## src/rtl/alu_multi_if.sv

```systemverilog
// rtl/alu_multi_if.sv - start/busy/done handshake and operand/result bus for alu_multi
interface alu_multi_if #(
  parameter int WIDTH  = 4,
  parameter int DIGITS = 4
);
  localparam int TOT = WIDTH * DIGITS;

  logic           start;
  logic [2:0]     op;
  logic [TOT-1:0] a;
  logic [TOT-1:0] b;
  logic           cin;
  logic           busy;
  logic           done;
  logic [TOT-1:0] result;
  logic           cout;
  logic           zero;

  modport master (
    output start, op, a, b, cin,
    input  busy, done, result, cout, zero
  );

  modport slave (
    input  start, op, a, b, cin,
    output busy, done, result, cout, zero
  );
endinterface

```

## src/rtl/alu_multi.sv

```systemverilog
// rtl/alu_multi.sv - digit-serial multi-digit ALU; optional zero flag enabled by ALU_MULTI_ZERO_FLAG_EN
module alu_multi #(
  parameter int WIDTH  = 4,
  parameter int DIGITS = 4
) (
  input logic        clock,
  input logic        reset_n,
  alu_multi_if.slave bus
);
  localparam int TOT   = WIDTH * DIGITS;
  localparam int IDX_W = (DIGITS > 1) ? $clog2(DIGITS) : 1;
  localparam logic [IDX_W-1:0] LAST = IDX_W'(DIGITS - 1);

  localparam logic [2:0] OP_ADD = 3'd0;
  localparam logic [2:0] OP_SUB = 3'd1;
  localparam logic [2:0] OP_BCD = 3'd2;
  localparam logic [2:0] OP_ROL = 3'd3;
  localparam logic [2:0] OP_ROR = 3'd4;
  localparam logic [2:0] OP_LG2 = 3'd5;

  typedef enum logic {IDLE, RUN} state_t;

  state_t           state;
  logic [TOT-1:0]   a_sh;
  logic [TOT-1:0]   b_sh;
  logic [TOT-1:0]   acc;
  logic [2:0]       op_r;
  logic             carry;
  logic [IDX_W-1:0] idx;
  logic             busy_r;
  logic             done_r;
  logic             cout_r;
  logic [TOT-1:0]   result_r;

  logic [WIDTH-1:0] a_d;
  logic [WIDTH-1:0] b_d;
  logic [WIDTH:0]   sum;
  logic [WIDTH-1:0] dig;
  logic             dig_c;
  logic [TOT-1:0]   acc_next;
  logic [TOT-1:0]   lg2;
  logic [TOT-1:0]   single_res;
  logic             single_c;
  logic             is_serial;
  logic             complete;
  logic [TOT-1:0]   fin_res;
  logic             fin_c;

  // Digit slice: low digit of the shifting operands plus running carry, with decimal adjust
  always_comb begin
    a_d   = a_sh[WIDTH-1:0];
    b_d   = (op_r == OP_SUB) ? ~b_sh[WIDTH-1:0] : b_sh[WIDTH-1:0];
    sum   = {1'b0, a_d} + {1'b0, b_d} + {{WIDTH{1'b0}}, carry};
    dig   = sum[WIDTH-1:0];
    dig_c = sum[WIDTH];
    // Decimal correction only makes sense for 4-bit digits; other widths fall back to binary add
    if (WIDTH == 4 && op_r == OP_BCD && sum > (WIDTH+1)'(9)) begin
      dig   = sum[WIDTH-1:0] + WIDTH'(6);
      dig_c = 1'b1;
    end
    // Result digits enter at the top so the final word is aligned after DIGITS shifts
    acc_next = (acc >> WIDTH) | (TOT'(dig) << (TOT - WIDTH));
  end

  // Word-level log2+1: zero stays zero, one-hot gives bit position+1, anything else saturates
  always_comb begin
    lg2 = '0;
    if (a_sh != '0) begin
      if ((a_sh & (a_sh - TOT'(1))) != '0) begin
        lg2 = '1;
      end else begin
        for (int i = 0; i < TOT; i++) begin
          if (a_sh[i]) lg2 = TOT'(i + 1);
        end
      end
    end
  end

  // Single-cycle ops and completion selection
  always_comb begin
    single_res = a_sh;
    single_c   = carry;
    is_serial  = 1'b0;
    case (op_r)
      OP_ADD, OP_SUB, OP_BCD: is_serial = 1'b1;
      OP_ROL: {single_c, single_res} = {a_sh, carry};
      OP_ROR: {single_res, single_c} = {carry, a_sh};
      OP_LG2: begin
        single_res = lg2;
        single_c   = 1'b0;
      end
      default: ;
    endcase
    complete = !is_serial || (idx == LAST);
    fin_res  = is_serial ? acc_next : single_res;
    fin_c    = is_serial ? dig_c : single_c;
  end

`ifdef ALU_MULTI_ZERO_FLAG_EN
  logic zero_r;
  assign bus.zero = zero_r;
`else
  assign bus.zero = 1'b0;
`endif

  // Control FSM: accept in IDLE, step digits in RUN, publish result and pulse done on exit
  always_ff @(posedge clock) begin
    if (!reset_n) begin
      state    <= IDLE;
      busy_r   <= 1'b0;
      done_r   <= 1'b0;
      result_r <= '0;
      cout_r   <= 1'b0;
      idx      <= '0;
      a_sh     <= '0;
      b_sh     <= '0;
      acc      <= '0;
      op_r     <= OP_ADD;
      carry    <= 1'b0;
`ifdef ALU_MULTI_ZERO_FLAG_EN
      zero_r   <= 1'b0;
`endif
    end else begin
      done_r <= 1'b0;
      case (state)
        IDLE: begin
          if (bus.start) begin
            a_sh   <= bus.a;
            b_sh   <= bus.b;
            op_r   <= bus.op;
            carry  <= bus.cin;
            idx    <= '0;
            acc    <= '0;
            busy_r <= 1'b1;
            state  <= RUN;
          end
        end
        RUN: begin
          if (is_serial) begin
            a_sh  <= a_sh >> WIDTH;
            b_sh  <= b_sh >> WIDTH;
            carry <= dig_c;
            acc   <= acc_next;
            idx   <= idx + IDX_W'(1);
          end
          if (complete) begin
            result_r <= fin_res;
            cout_r   <= fin_c;
            done_r   <= 1'b1;
            busy_r   <= 1'b0;
            state    <= IDLE;
`ifdef ALU_MULTI_ZERO_FLAG_EN
            zero_r   <= (fin_res == '0);
`endif
          end
        end
        default: state <= IDLE;
      endcase
    end
  end

  assign bus.busy   = busy_r;
  assign bus.done   = done_r;
  assign bus.result = result_r;
  assign bus.cout   = cout_r;
endmodule

```

## src/flat_wrapper.sv

```systemverilog
// flat-port wrapper written by rule: the top's interface ports become plain ports
module alu_multi_flat 
#(
  parameter int WIDTH  = 4,
  parameter int DIGITS = 4
)
  (clock, reset_n, bus_start, bus_op, bus_a, bus_b, bus_cin, bus_busy, bus_done, bus_result, bus_cout, bus_zero);
  alu_multi_if #(.WIDTH(WIDTH), .DIGITS(DIGITS)) bus_i ();
  input logic clock;
  input logic reset_n;
  input wire logic [$bits(bus_i.start)-1:0] bus_start;
  input wire logic [$bits(bus_i.op)-1:0] bus_op;
  input wire logic [$bits(bus_i.a)-1:0] bus_a;
  input wire logic [$bits(bus_i.b)-1:0] bus_b;
  input wire logic [$bits(bus_i.cin)-1:0] bus_cin;
  output wire logic [$bits(bus_i.busy)-1:0] bus_busy;
  output wire logic [$bits(bus_i.done)-1:0] bus_done;
  output wire logic [$bits(bus_i.result)-1:0] bus_result;
  output wire logic [$bits(bus_i.cout)-1:0] bus_cout;
  output wire logic [$bits(bus_i.zero)-1:0] bus_zero;
  assign bus_i.start = bus_start;
  assign bus_i.op = bus_op;
  assign bus_i.a = bus_a;
  assign bus_i.b = bus_b;
  assign bus_i.cin = bus_cin;
  assign bus_busy = bus_i.busy;
  assign bus_done = bus_i.done;
  assign bus_result = bus_i.result;
  assign bus_cout = bus_i.cout;
  assign bus_zero = bus_i.zero;
  alu_multi #(.WIDTH(WIDTH), .DIGITS(DIGITS)) u_core (.clock(clock), .reset_n(reset_n), .bus(bus_i));
endmodule
```

## config.mk

```make
export PLATFORM = ihp-sg13g2
export DESIGN_NAME = alu_multi_flat
export DESIGN_NICKNAME = d
export VERILOG_FILES = /design/src/rtl/alu_multi_if.sv /design/src/rtl/alu_multi.sv /design/src/flat_wrapper.sv
export SDC_FILE = /design/constraint.sdc
export NUM_CORES = 1
export LEC_CHECK = 0
export BUFFER_PORTS_ARGS = -buffer_cell sg13g2_buf_2
export CAP_MARGIN = 0
export CORE_ASPECT_RATIO = 0.8
export CORE_MARGIN = 25
export CORE_UTILIZATION = 65
export DETAILED_ROUTE_END_ITERATION = 12
export GPL_ROUTABILITY_DRIVEN = 0
export PLACE_DENSITY = 0.92
export SYNTH_ARGS = -nofsm -noshare
export SYNTH_HDL_FRONTEND = slang
export SYNTH_SLANG_ARGS = --single-unit
```

## constraint.sdc

```tcl
create_clock -name clock -period 2.4 [get_ports clock]
set_input_delay 0.6 -clock clock [delete_from_list [all_inputs] [get_ports clock]]
set_output_delay 0.6 -clock clock [all_outputs]
set_load 0.05 [all_outputs]
```

==> results of run 1 <==
## sequential cells by signal, indices dropped and copies added (netlist names)
register / cells
u_core.idx: 2
u_core.bus.result: 16
u_core.carry: 1
u_core.bus.cout: 1
u_core.bus.busy: 1
u_core.state: 1
u_core.op_r: 3
u_core.b_sh: 16
u_core.a_sh: 16
u_core.bus.done: 1
u_core.acc: 12
## layer usage
layer,up-vias,GRT usage (%)
Metal1,2576,-
Metal2,2352,26.39
Metal3,350,13.64
Metal4,14,0.2732
Metal5,-,0.2111
## metrics by stage
| stage | utilization [%] | total power, mW | cell area [um2] | std cells |
|---|---|---|---|---|
| after global placement | 74.07 | 2.282 | 9834 | 773 |
| final | 77.44 | 3.173 | 10280 | 800 |
| after global routing | 77.44 | 3.302 | 10280 | 800 |
| after CTS | 77.44 | 3.169 | 10280 | 800 |
| after floorplan | - | 2.173 | 9380 | 711 |
| after detailed placement | 74.07 | 2.314 | 9834 | 773 |
## cell families after synthesis
kind of cell,Yosys count
simple gates,278
compound gates,182
buf+inv,90
flops,70
xor+xnor,15
mux,5
other cells,2
## final timing paths
check                             from                   end  slack, ns  depth (start not counted)
setup reg to reg        u_core.a_sh[0]       u_core.bus.cout       0.29                          9
hold reg to reg   u_core.bus.result[5]  u_core.bus.result[5]       0.28                          2
hold / removal    u_core.bus.result[5]  u_core.bus.result[5]       0.28                          2
setup / recovery        u_core.a_sh[0]       u_core.bus.cout       0.29                          9
## area by class of cell
cell class | count | area (um2) | area share (%)
Multi-Input combinational cell | 480 | 4710 | 45.82
Sequential cell | 70 | 3429 | 33.36
Timing Repair Buffer | 136 | 1090 | 10.61
Tie cell | 71 | 515.3 | 5.012
Clock buffer | 17 | 391.9 | 3.812
Inverter | 16 | 88.91 | 0.8648
Clock inverter | 10 | 54.43 | 0.5295
## worst min-delay path, stage by stage (launching register included)
cell	delay [ns]
dfrbpq_1	0.18
nand2_1	0.04
o21ai_1	0.04
## placed cells by master (no fill, tap or decap)
cell type  count
and3_1         3
buf_8         16
dfrbpq_1      70
xor2_1         4
inv_1         25
nor3_1        72
nand2_2        1
buf_4          1
or4_1          2
xnor2_1       11
a21oi_1       44
a21oi_2        3
buf_1         79
buf_2         57
and4_1         1
tielo          1
nor2_1        30
a21o_1         8
mux2_1         5
nor2_2         1
a221oi_1      41
nand2_1       66
nor4_1         7
nand3_1       26
nand4_1        1
inv_2          1
and2_1        10
a22oi_1       20
nand3b_1       3
nand2b_1      11
o21ai_1       66
tiehi         70
or3_1          2
nor2b_2        1
or2_1          9
nor4_2         2
nand2b_2       1
nor2b_1       29
## power breakdown
part / switching [mW] / total [mW] / internal [mW]
clock network: 0.338 / 0.853 / 0.515
registers: 0.0563 / 1.73 / 1.67
logic: 0.371 / 0.595 / 0.224
total: 0.765 / 3.17 / 2.41
==> impl_metrics.ini, run 1 <==
[outcome]
status = complete, but fails checks
violations = fanout limit

[final_layout]
fillers = 580
antenna_cells = 0
num-nets-final = 831
area_growth_pct = 15.77
drive_gt1_share_pct = 10.50

[route]
wl_per_cell_um = 25.10
drt-initial-drc-count = 536
vias_per_cell = 6.615
drt-metal2-wl_um = 10090
antenna_left = 0
top_layer = Metal5
first_pass_iters = 4
drc_errors = 0
wl_metal3_um = 8177
metal4_length_um = 1702
vias = 5292
wl_um = 20080

[placement]
place_ws_ns = 0.3548
port_buffers = 57
dp_hpwl_um = 15750

[synthesis]
yosysUniqueCellTypes = 38
synth_ff_type = dfrbpq_1
synth_compound_area_share_pct = 22.02
yosysMostFrequentCell = nor3_1
synth_top_cell_by_area = dfrbpq_1
synth_common_cells = nor3_1 (72), dfrbpq_1 (70), nand2_1 (66), o21ai_1 (66), buf_1 (58)
yosysWarnings = 1
synth_comb_area_leader = simple AND/OR/NAND/NOR gates
synth_area_leaders = dfrbpq_1 (39%), nor3_1 (7.4%), o21ai_1 (6.7%)
synth-simple-area-share_pct = 27.55
synth_top_cell_area_share_pct = 38.62
syn_inst = 642
ys_ff_latch = 70
syn_area_per_cell_um2 = 13.83
synth-xor-area-share_pct = 2.452
ys_seq_area_share_pct = 38.62
synth.area.mux_share_pct = 1.022
synth_area_mm2 = 0.008880

[timing]
rsz0062_at_grt = false
finalCritPeriodShare_pct = 87.94
min_period_ns = 2.111
tightest_slew_ns = 0.5137
relSlewSlack_pct = 79.51
fin_tns_setup_ns = 0
setup_viol = 0
slew_viol_final = 0
clock_skew_ns = 0.006911
setup_ws_ns = 0.2894
drv_fanout = 1
holdWs_ns = 0.2826
hold_viol_final = 0
fmax_ghz = 0.4738

[clocking]
cts_root_buf = buf_4
cts_inserted_buffers = 17
cts_num_sinks = 70
clock_path_buffers = 2
cts_resized = 0
clk_latency_ns = 0.34
cts_setup_buffers = 0
clk_pin_slew_ns = 0.03
cts_tree = built
cts_hold_buf = 0
cts-htree-levels = 4

[worst_setup_path]
end_kind = flip-flop
startpoint_type = flip-flop
crit_slowest_cell = a221oi_1
path_class = reg -> reg
cp_slowest_stage_delay_ns = 0.48
crit_chain = buf_1, inv_1, nor3_1, or2_1, a221oi_1, a221oi_1, a21oi_1, nor3_1, o21ai_1
critPathTopFamily = compound AO/OA/AOI/OAI gates
cp.required_ns = 2.62
worstPathArrival_ns = 2.33
crit_fanout = 7
path_buf_inv = 2

[floorplan]
die_y_um = 154.5
start_util_pct = 66.89
placementRows = 27
core_area_mm2 = 0.01328
die_width_um = 180.7
nWellTaps = 0
top_level_ports = 59
die_area_mm2 = 0.02792

[power]
powerDensity_mw_per_mm2 = 308.7
peakVddDrop_v = 0.003737
leakagePower_nw = 248.9

[worst_hold_path]
hp-class = reg -> reg

[grt]
antenna_found_initial = 0
grt_pass1_vias = 5064
grt_max_degree = 17
gr-usage-all-layers_pct = 9.733
grt_overflow = 0
grt_pass1_wl_um = 32130

[flow_run]
maxCapViolations = 0
(Power assumes the default switching activity.)
==> run 2: changes to the inputs <==
Settings changed: CTS_BUF_LIST set to sg13g2_buf_4 sg13g2_buf_8 sg13g2_buf_16.
==> run 2 against run 1 <==
- the flow still finishes with violations (fanout limit)
- first-iteration DRC count is 17% higher
- final cell count stayed put
- via count rose by 3.2%
- clock skew up 0.0033 ns
- sequential share of layout area fell by 1.1 points
- sequential power about the same
- critical endpoint is now u_core.acc[15]
- largest power group unchanged
- highest routed layer unchanged
==> impl_metrics.ini, run 2 (same netlist as run 1, synthesis figures left out) <==
[power]
p_int_mw = 2.922
leakagePower_nw = 240.2
power_frac_comb_pct = 15.9
seq_power_share_pct = 45.6
pwr-share-clk_pct = 38.5
sw_frac_of_total_pct = 22.72
switchingPower_mw = 0.8591
powerDensity_mw_per_mm2 = 355.7
peakVddDrop_v = 0.01123

[floorplan]
nWellTaps = 0
core_area_mm2 = 0.01328
start_util_pct = 66.89
die_area_mm2 = 0.02792
die_width_um = 180.7
top_level_ports = 59
placementRows = 27
die_y_um = 154.5

[final_layout]
antenna_cells = 0
area_growth_pct = 19.70
num-nets-final = 831
mostFrequentLayoutCells = buf_1 (79), nor3_1 (72), dfrbpq_1 (70), tiehi (70)
mostFrequentLayoutCell = buf_1
drive_gt1_share_pct = 10.50

[outcome]
violations = fanout limit
status = complete, but fails checks

[worst_setup_path]
worstPathArrival_ns = 2.43
cp_slowest_stage_delay_ns = 0.46
cp.required_ns = 2.71
end_kind = flip-flop
crit_chain = buf_1, inv_1, nor3_1, or2_1, a221oi_1, a221oi_1, xor2_1, mux2_1, a221oi_1
crit_slowest_cell = a221oi_1
path_class = reg -> reg
crit_fanout = 7
crit_path_frequent_cell = a221oi_1
startpoint_type = flip-flop

[timing]
fin_tns_setup_ns = 0
setup_viol = 0
finalCritPeriodShare_pct = 88.40
min_period_ns = 2.122
relSlewSlack_pct = 80.28
setup_ws_ns = 0.2784
fmax_ghz = 0.4714
clock_skew_ns = 0.01025
tightest_slew_ns = 0.4946
drv_fanout = 1
rsz0062_at_grt = false
hold_viol_final = 0
slew_viol_final = 0

[grt]
grt_pass1_wl_um = 33810
grt_overflow = 0
grt_max_degree = 17
antenna_found_initial = 0
grt_pass1_vias = 5158
gr-usage-all-layers_pct = 10.29

[worst_hold_path]
hp-class = reg -> reg

[route]
vias = 5463
drc_errors = 0
metal4_length_um = 2191
first_pass_iters = 5
vias_per_cell = 6.829
top_layer = Metal5
drt-initial-drc-count = 628
wl_metal3_um = 8449
antenna_left = 0
wl_per_cell_um = 26.41
drt-metal2-wl_um = 10360
wl_um = 21130

[clocking]
cts-htree-levels = 4
cts_num_sinks = 70
cts_root_buf = buf_4
cts_inserted_buffers = 17
cts_resized = 0
clk_latency_ns = 0.46
cts_setup_buffers = 0
cts_hold_buf = 0
clk_pin_slew_ns = 0.03
clock_path_buffers = 2
cts_tree = built

[placement]
place_ws_ns = 0.3548
dp_hpwl_um = 15750
port_buffers = 57

[flow_run]
maxCapViolations = 0
run 2: power by group through the flow:
stage	combinational (mW)	clock, mW	sequential, mW
after floorplan	0.463	0	1.71
after global placement	0.545	0	1.74
after detailed placement	0.573	0	1.74
after CTS	0.582	1.47	1.72
after global routing	0.657	1.53	1.73
final	0.602	1.45	1.73
run 2: layout make-up:
class,instances,area (um2)
Inverter,16,88.91
Multi-Input combinational cell,480,4710
Sequential cell,70,3429
Fill cell,534,2647
Clock inverter,10,54.43
Tie cell,71,515.3
Clock buffer,17,740.3
Timing Repair Buffer,136,1090
run 2: metal layers:
| metal | vias to the layer above | global-route usage [%] |
|---|---|---|
| Metal5 | - | 0 |
| Metal4 | 18 | 0.4179 |
| Metal3 | 436 | 14.48 |
| Metal2 | 2428 | 27.97 |
| Metal1 | 2581 | - |
run 2: worst max-delay path, delay by kind of cell, from the launching register on:
kind                      cells  cell delay (ns)
buffers and inverters         2             0.27
AOI/OAI and AO/OA             3             0.69
DFF                           1             0.26
and+or+nand+nor               2             0.33
muxes                         1             0.19
xor gates and xnor gates      1             0.23
run 2: final timing paths:
kind	startpoint	slack (ns)	to	depth (start not counted)
hold / removal	u_core.bus.result[5]	0.28	u_core.bus.result[5]	2
hold reg to reg	u_core.bus.result[5]	0.28	u_core.bus.result[5]	2
setup reg to reg	u_core.a_sh[0]	0.28	u_core.acc[15]	9
setup / recovery	u_core.a_sh[0]	0.28	u_core.acc[15]	9
run 2: per-stage QoR:
stage / cells / total power [mW] / cell area [um2] / hold slack [ns] / utilization, %
global placement: 773 / 2.282 / 9834 / 0.2711 / 74.07
floorplan: 711 / 2.173 / 9380 / 0.2825 / -
global route: 800 / 3.923 / 10630 / 0.2776 / 80.06
finish: 800 / 3.781 / 10630 / 0.2823 / 80.06
detailed placement: 773 / 2.314 / 9834 / 0.2765 / 74.07
CTS: 800 / 3.778 / 10630 / 0.2867 / 80.06
==> run 3: changes to the inputs <==
Settings changed: CTS_BUF_LIST sg13g2_buf_4 sg13g2_buf_8 sg13g2_buf_16 to unset, CTS_CLUSTER_SIZE set to 5, RECOVER_POWER set to 100.
==> run 3 against run 2 <==
- the run still ends with fanout limit unresolved
- combinational power decreased by 1%
- worst setup slack better by 0.032 ns
- clock power down 41%
- design area fell by 3.7%
- clock-buffer cell count did not move
- critical path depth unchanged
- sequential share of layout area increased by 1.2 points
- core utilization shrank 3.0 points
- final cell count stayed put
- critical path type unchanged
- highest routed layer unchanged
==> impl_metrics.ini, run 3 (same netlist as run 1, synthesis figures left out) <==
[grt]
gr-usage-all-layers_pct = 9.733
grt_pass1_wl_um = 32130
grt_overflow = 0
grt_pass1_vias = 5064
grt_max_degree = 17
antenna_found_initial = 0

[power]
leakagePower_nw = 247.6
p_total_mw = 3.169
powerDensity_mw_per_mm2 = 309.6
peakVddDrop_v = 0.003745

[clocking]
clk_pin_slew_ns = 0.03
cts_root_buf = buf_4
cts_hold_buf = 0
clock_path_buffers = 2
cts_tree = built
clk_latency_ns = 0.34
cts-htree-levels = 4
cts_setup_buffers = 0
cts_num_sinks = 70
cts_resized = 0
cts_inserted_buffers = 17

[timing]
hold_viol_final = 0
fmax_ghz = 0.4785
setup_viol = 0
clock_skew_ns = 0.007317
relSlewSlack_pct = 79.11
rsz0062_at_grt = false
fin_tns_setup_ns = 0
min_period_ns = 2.090
drv_fanout = 1
tightest_slew_ns = 0.5238
finalCritPeriodShare_pct = 87.07
slew_viol_final = 0

[floorplan]
die_y_um = 154.5
die_width_um = 180.7
placementRows = 27
top_level_ports = 59
nWellTaps = 0
start_util_pct = 66.89
die_area_mm2 = 0.02792
core_area_mm2 = 0.01328

[route]
vias = 5304
wl_um = 20130
drc_errors = 0
wl_per_cell_um = 25.16
drt-initial-drc-count = 528
first_pass_iters = 4
antenna_left = 0
vias_per_cell = 6.630

[worst_hold_path]
hp-class = reg -> reg
min_path_cells = 2

[final_layout]
num-nets-final = 831
finish.utilization_pct = 77.09
drive_gt1_share_pct = 8.000
antenna_cells = 0
area_growth_pct = 15.26
mostFrequentLayoutCell = buf_1
mostFrequentLayoutCells = buf_1 (98), nor3_1 (72), dfrbpq_1 (70), tiehi (70)

[placement]
dp_hpwl_um = 15750
port_buffers = 57

[worst_setup_path]
startpoint_type = flip-flop
cp.required_ns = 2.59
crit_fanout = 7
r2r_cells = 9
path_class = reg -> reg
worstPathArrival_ns = 2.28
end_kind = flip-flop

[outcome]
status = complete, but fails checks
violations = fanout limit

[flow_run]
maxCapViolations = 0
## run 3: cell types whose count changed in the layout (fill, tap and decap cells not counted)
cell    delta
buf_2     -19
buf_16    -16
buf_8     +16
nor4_2     -1
nor4_1     +1
buf_1     +19
## run 3: per-layer routing
| metal | global-route usage [%] | wire, um | vias to the layer above |
|---|---|---|---|
| Metal1 | - | - | 2575 |
| Metal3 | 13.64 | 8190 | 349 |
| Metal5 | 0.2111 | 150 | - |
| Metal4 | 0.2732 | 1708 | 15 |
| Metal2 | 26.39 | 10080 | 2365 |
## run 3: where the power goes
part / total (mW) / switching (mW) / internal, mW
sequential: 1.72 / 0.0554 / 1.67
clock: 0.851 / 0.336 / 0.515
combinational: 0.593 / 0.372 / 0.222
## run 3: worst paths after layout
path                   startpoint                    to  slack (ns)
max                u_core.a_sh[0]        u_core.acc[15]        0.31
min          u_core.bus.result[5]  u_core.bus.result[5]        0.28
max reg2reg        u_core.a_sh[0]        u_core.acc[15]        0.31
min reg2reg  u_core.bus.result[5]  u_core.bus.result[5]        0.28
## run 3: area by class of cell
cell class / count / area [um2]
Clock inverter: 10 / 54.43
Sequential cell: 70 / 3429
Clock buffer: 17 / 391.9
Inverter: 16 / 88.91
Timing Repair Buffer: 136 / 1056
Multi-Input combinational cell: 480 / 4699
Fill cell: 593 / 3041
Tie cell: 71 / 515.3
## run 3: critical path: stages (launching register included)
cell and delay, ns:
dfrbpq_1 0.25, buf_1 0.17, inv_1 0.09, nor3_1 0.18
or2_1 0.14, a221oi_1 0.11, a221oi_1 0.49, xor2_1 0.23
mux2_1 0.19, a221oi_1 0.11
## run 3: metrics by stage
stage               worst slack (ns)  instances  area, um2  hold slack [ns]
floorplan                     0.7959        711       9380           0.2825
global placement              0.5295        773       9834           0.2711
detailed placement            0.3548        773       9834           0.2765
CTS                           0.3422        800      10280           0.2873
global route                  0.1607        800      10240           0.3054
finish                        0.3103        800      10240           0.2827
